===== src/rtl/fifo_unloader.sv =====
// Pulls words from an upstream FIFO and hands them to a valid/ready consumer
// through a 2-entry skid buffer.
module fifo_unloader #(
  parameter int BITNUMBER = 8,
  parameter int COUNTW    = 8
) (
  input  logic                 clk,
  input  logic                 reset,
  input  logic                 enable,
  input  logic                 Fifo_empty,
  input  logic [BITNUMBER-1:0] Fifo_Data_out,
  output logic                 Fifo_rd,
  input  logic                 ready_in,
  output logic                 valid_out,
  output logic [BITNUMBER-1:0] data_out,
  output logic [COUNTW-1:0]    word_count,
  output logic                 idle
);

  typedef enum logic [1:0] {IDLE, RUN, DRAIN} state_t;

  state_t                     state, state_nxt;
  logic [1:0][BITNUMBER-1:0]  mem;
  logic                       head, tail;
  logic [1:0]                 occ;
  logic                       inflight;
  logic                       pop;
  logic [2:0]                 fill;

  assign valid_out = (occ != 2'd0);
  assign data_out  = mem[head];
  assign pop       = valid_out & ready_in;
  assign idle      = (state == IDLE);
  assign fill      = {1'b0, occ} + {2'b00, inflight};

  // A read may be issued into a full pipeline only when a slot frees up in
  // the same cycle; the response lands two edges later, after the pop.
  always_comb begin
    Fifo_rd = 1'b0;
    if (!reset && state == RUN && !Fifo_empty && (fill < 3'd2 || pop))
      Fifo_rd = 1'b1;
  end

  always_comb begin
    state_nxt = state;
    case (state)
      IDLE:    if (enable) state_nxt = RUN;
      RUN:     if (!enable) state_nxt = DRAIN;
      DRAIN: begin
        if (enable)
          state_nxt = RUN;
        else if (occ == 2'd0 && !inflight && !pop)
          state_nxt = IDLE;
      end
      default: state_nxt = IDLE;
    endcase
  end

  always_ff @(posedge clk) begin
    if (reset) begin
      state      <= IDLE;
      mem        <= '0;
      head       <= 1'b0;
      tail       <= 1'b0;
      occ        <= 2'd0;
      inflight   <= 1'b0;
      word_count <= '0;
    end else begin
      state    <= state_nxt;
      inflight <= Fifo_rd;
      if (inflight) begin
        mem[tail] <= Fifo_Data_out;
        tail      <= ~tail;
      end
      if (pop) begin
        head       <= ~head;
        word_count <= word_count + COUNTW'(1);
      end
      case ({inflight, pop})
        2'b10:   occ <= occ + 2'd1;
        2'b01:   occ <= occ - 2'd1;
        default: occ <= occ;
      endcase
    end
  end

endmodule


===== config.mk =====
export PLATFORM = ihp-sg13g2
export DESIGN_NAME = fifo_unloader
export DESIGN_NICKNAME = d
export VERILOG_FILES = /design/src/rtl/fifo_unloader.sv
export SDC_FILE = /design/constraint.sdc
export NUM_CORES = 1
export LEC_CHECK = 0
export BUFFER_PORTS_ARGS = -buffer_cell sg13g2_buf_2
export CORE_MARGIN = 22
export CORE_UTILIZATION = 55
export CTS_BUF_LIST = sg13g2_buf_8
export DETAILED_ROUTE_END_ITERATION = 16
export PLACE_DENSITY = 0.81
export SLEW_MARGIN = 20
export SYNTH_ARGS = -nofsm -noshare
export SYNTH_HDL_FRONTEND = slang
export SYNTH_SLANG_ARGS = --single-unit

===== constraint.sdc =====
create_clock -name clk -period 1.33 [get_ports clk]
set_clock_uncertainty 0.1 [all_clocks]
set_input_delay 0.3325 -clock clk [delete_from_list [all_inputs] [get_ports clk]]
set_output_delay 0.3325 -clock clk [all_outputs]
set_load 0.02 [all_outputs]

# ---- Word-level counts from Yosys, hierarchy flattened
# Index checks and enable logic that the tools add are counted.
dict set report word_totals {
  regBits 31
  in_bits 13
  out_inout_bits 19
  word_cells 54
}
dict set report classes {
  n_addsub 4
  magnitude_cmp 4
  eq_ne 7
  n_mux 12
  bitwise 3
  reduce_logical 16
}
# cell n
set ops {}
lappend ops {{$mux W8} 3}
lappend ops {{$bwmux W16} 1}
lappend ops {{$add A8 B1 Y8 const B} 1}
lappend ops {{$demux W8 S1} 1}
lappend ops {{$mux W2} 4}
lappend ops {{$logic_and A1 B1 Y1} 6}
lappend ops {{$pmux W2 S3} 1}
lappend ops {{$eq A2 B1 Y1 const B} 2}
lappend ops {{$eq A2 B2 Y1 const B} 2}
lappend ops {{$logic_not A1 Y1} 4}
lappend ops {{$logic_not A2 Y1} 2}
lappend ops {{$lt A1 B2 Y1 const B} 2}
lappend ops {{$ne A2 B2 Y1 const B} 2}
lappend ops {{$pmux W2 S2} 1}
lappend ops {{$reduce_bool A2 Y1} 2}
lappend ops {{$add A2 B1 Y3} 1}
lappend ops {{$lt A3 B2 Y1 const B} 1}
lappend ops {{$ne A3 B3 Y1 const B} 1}
lappend ops {{$reduce_and A3 Y1} 1}
lappend ops {{$add A2 B1 Y2 const B} 1}
lappend ops {{$not A1 Y1} 2}
lappend ops {{$sub A2 B1 Y2 const B} 1}
lappend ops {{$and A1 B1 Y1} 1}
lappend ops {{$ge A1 B1 Y1 const B} 1}
lappend ops {{2 further kinds} 2}

# ---- Logic depth before layout (Yosys ltp)
dict set report depth {
  depth_word 7
  depth_mapped 5
  depth_no_buf 4
}

# ---- Worst setup path before layout
# Ideal clock, no wire load.
dict set report synth_path {
  kind {input to output}
  startpoint {input reset}
  endpoint {output Fifo_rd}
  arrival_time_ns 0.899
  required_ns 0.897
  setup_slack_ns -0.002
  cell_stages 3
  path_buffers 2
  path_cell_list {buf_1 -> buf_1 -> nor4_1}
}
dict set report synth_between {
  elab_chain_len 5
}
# item line_no
set synth_lines {}
lappend synth_lines {{start: declaration} 8} ;# input logic reset,
lappend synth_lines {{$logic_not A1 Y1} 40} ;# if (!reset && state == RUN && !Fifo_empty && (fill < 3'd2 || pop))
lappend synth_lines {{$logic_and A1 B1 Y1 (3 in series)} 40}
lappend synth_lines {{$mux W1} 40}
lappend synth_lines {{end: declaration} 12} ;# output logic Fifo_rd,
# Every way passes these cells.

# ---- Final worst setup path
dict set report layout_path {
  startpoint {register head}
  endpoint {output data_out[7]}
}
dict set report layout_between {
  elab_chain_len 2
}
# item line_no
set layout_lines {}
lappend layout_lines {{start: declaration} 24} ;# logic head, tail;
lappend layout_lines {{start signal: assignment} 76} ;# head <= ~head;
lappend layout_lines {{$mux W8 (implied by the code) (2 in series)} 31} ;# assign data_out = mem[head];
lappend layout_lines {{end: declaration} 15} ;# output logic [BITNUMBER-1:0] data_out,
# Every way passes these cells. The select of a mux whose other input is x is not followed.

==> metrics.md <==
| Metric | Value |
|---|---|
| Status | finished, final reports clean |
| Worst slew margin | 0.848 |
| Reg-to-Reg End | occ[0] |
| First DRT Iteration DRCs | 62 |
| Reg2Reg Depth | 4 |
| Final Cell Area | 3450 sq um |
| Row cnt | 18 |
| Top_reg_cell synth | dfrbpq_1 |
| Vias in the first global route | 1207 |
| Synth area leader | dfrbpq_1 |
| H-tree Lvls | 3 |
| R2R setup slack | 0.16 ns |
| Post-DR wirelength/cell | 21.2 um |
| Dpl ws | 0.134 ns |
| Antenna Cells | 0 |
| WL Metal4 | 60 um |
| Pwr Density | 623 nW/um^2 |
| # Post-CTS Setup Buffers | 0 |
| Critical Path Fanout Max | 5 |
| Leakage power | 100 nW |
| Most frequent CP cell | buf_2 |
| Cells after synthesis | 158 |
| Hold worst-path end | state[0] |
| Crit path max-delay cell type | dfrbpq_1 |
| Die X | 114 um |
| Hold Startpoint | state[1] |
| Synth Register Bits | 31 |
| Count leader, synth | nand2_1 |
| Final period util | 0.955 |
| Hold-fix buffers, CTS | 0 |
| Worst setup SP type | flop |
| Final hold vios | 0 |
| Initial Util | 0.570 |
| Synthesized area | 2720 sq um |
| Final setup violating endpoints | 0 |
| Setup tns final | 0 ns |
| Max-slew violations | 0 |
| Synthesis Warnings | 1 |
| CP required | 0.90 ns |
| Share of layout cells above drive strength 1 | 0.196 |
| CTS tree | done |
| CTS max path bufs | 2 |
| Final ANT Viol Nets | 0 |
| Crit-path cells | buf_2 > mux2_1 > buf_2 |
| I/O Buffers | 31 |
| Via count | 1227 |
| Avg Cell Area, Syn | 17.2 sq um |
| Total wire length | 4880 um |
| Unrepaired setup endpoints after global routing | no |
| First-pass GRT wire length | 7780 um |
| WP data arrival | 0.84 ns |
| Nets | 244 |
| Root Buffer | buf_8 |
| Pin count of the biggest net entering global routing | 9 |
| Worst Tran Pin Value | 0.381 ns |
| Post-cts sizing count | 0 |
| Yosys top cell area share | 0.559 |
| Max-fanout violation count | 0 |
| Yosys cell types | 21 |
| Placer Congestion | 0.502 |
| Residual DRC | 0 |
| CP Capture Type | primary output |
| CTS Sinks | 31 |
| Tot Pwr | 2.15 mW |
| Crit Path Category | reg -> out |
| Peak supply drop | 4.84 mV |
| Area grow syn2layout | 26.9% |
| Metal3 wire length | 1940 um |
| Core area | 4770 sq um |
| Hold/Removal Path Class | reg -> reg |
| Vias per cell | 5.33 |
| Placed Area | 3230 sq um |
| Clock slew at the register clock pins of the worst setup and hold paths | 0.02 ns |
| Final worst-path setup slack | 0.0599 ns |
| Post-synth top cells | nand2_1, dfrbpq_1, a21oi_1 |
| RR Startpoint | occ[0] |
| Fmax | 787 MHz |
| # IOs | 32 |
| Die ar. | 13100 sq um |
| Dpl hpwl | 3870 um |
| 1st-pass router iterations | 4 |
| Die Span Y | 114 um |
| Final Critical Period | 1.27 ns |
| Congestion Overflow GR | 0 |
| Initial antenna violation count | 0 |
| WHS Path Cells | 1 |
| Number of max-cap violations | 0 |
| Number of CTS-inserted buffers | 9 |
| Gr usage total | 0.0572 |
| Metal2 WL | 2880 um |
| Worst path max stage delay | 0.25 ns |
| Worst-skew pair later-pin latency | 0.16 ns |
| # Taps | 0 |
| Area contributors post-synth | dfrbpq_1, nand2_1, a21oi_1, mux2_1, xnor2_1 |
| Part of the Yosys area used for sequential elements | 0.559 |
## final cells by class
class | instances | area [sq um]
timing repair buffer | 40 | 348
inverter | 5 | 27.2
multi-input combinational | 113 | 1110
sequential | 31 | 1520
clock inverter | 1 | 5.44
tie | 31 | 225
clock buffer | 9 | 212
fill | 231 | 1320
## worst max-delay path by stage
stage | slack (ns) | to | from
final | 0.06 | data_out[7] | head
after global routing | 0.005 | Fifo_rd | occ[0]
after CTS | 0.05 | data_out[7] | head
after detailed placement | 0.13 | word_count[7] | ready_in
after global placement | 0.17 | word_count[7] | ready_in
after floorplan | 0.11 | Fifo_rd | reset
## cells in the final DEF, fill, tap and decap left out
cell type	instances
nand2_1	36
buf_2	32
dfrbpq_1	31
tiehi	31
a21oi_1	21
nor2_1	14
xnor2_1	10
buf_8	9
mux2_1	8
buf_1	8
nor3_1	7
inv_1	6
nand2b_1	4
nor4_2	3
o21ai_1	2
nand3_1	2
or2_1	1
and2_1	1
nor2b_2	1
xor2_1	1
nor2b_1	1
nor4_1	1
## state kept, by name, indices dropped and copies added (netlist names)
register,cells
tail,1
occ,2
head,1
word_count,8
inflight,1
mem,16
state,2
## power breakdown
group,switching (mW),internal [mW]
Combinational,0.0585,0.0433
Sequential,0.0120,1.29
Clock,0.250,0.497
Total,0.321,1.83
## kinds of logic after synthesis
kind of cell	after synthesis	share of synthesized area
simple gates	71	0.216
flops	31	0.559
compound gates	23	0.0768
buf+inv	13	0.0334
xor+xnor	11	0.0588
mux	8	0.0534
other cells	1	0.00267
## routing by layer
metal / track usage / part of all wire
Metal5: 0 / 0
Metal4: 0 / 0.012
Metal3: 0.0792 / 0.40
Metal2: 0.161 / 0.59
## per-stage QoR
stage                util  cells  hold slack (ns)
floorplan               -    188            0.164
global placement    0.677    220            0.177
detailed placement  0.677    220            0.187
CTS                 0.723    230            0.192
global route        0.723    230            0.187
finish              0.723    230            0.191
## worst max-delay path: cells and delay by family (launching register included)
| kind | cells | cell delay (ns) |
|---|---|---|
| flops | 1 | 0.25 |
| buf+inv | 2 | 0.25 |
| mux | 1 | 0.17 |
Power figures use the tool's default switching activity.
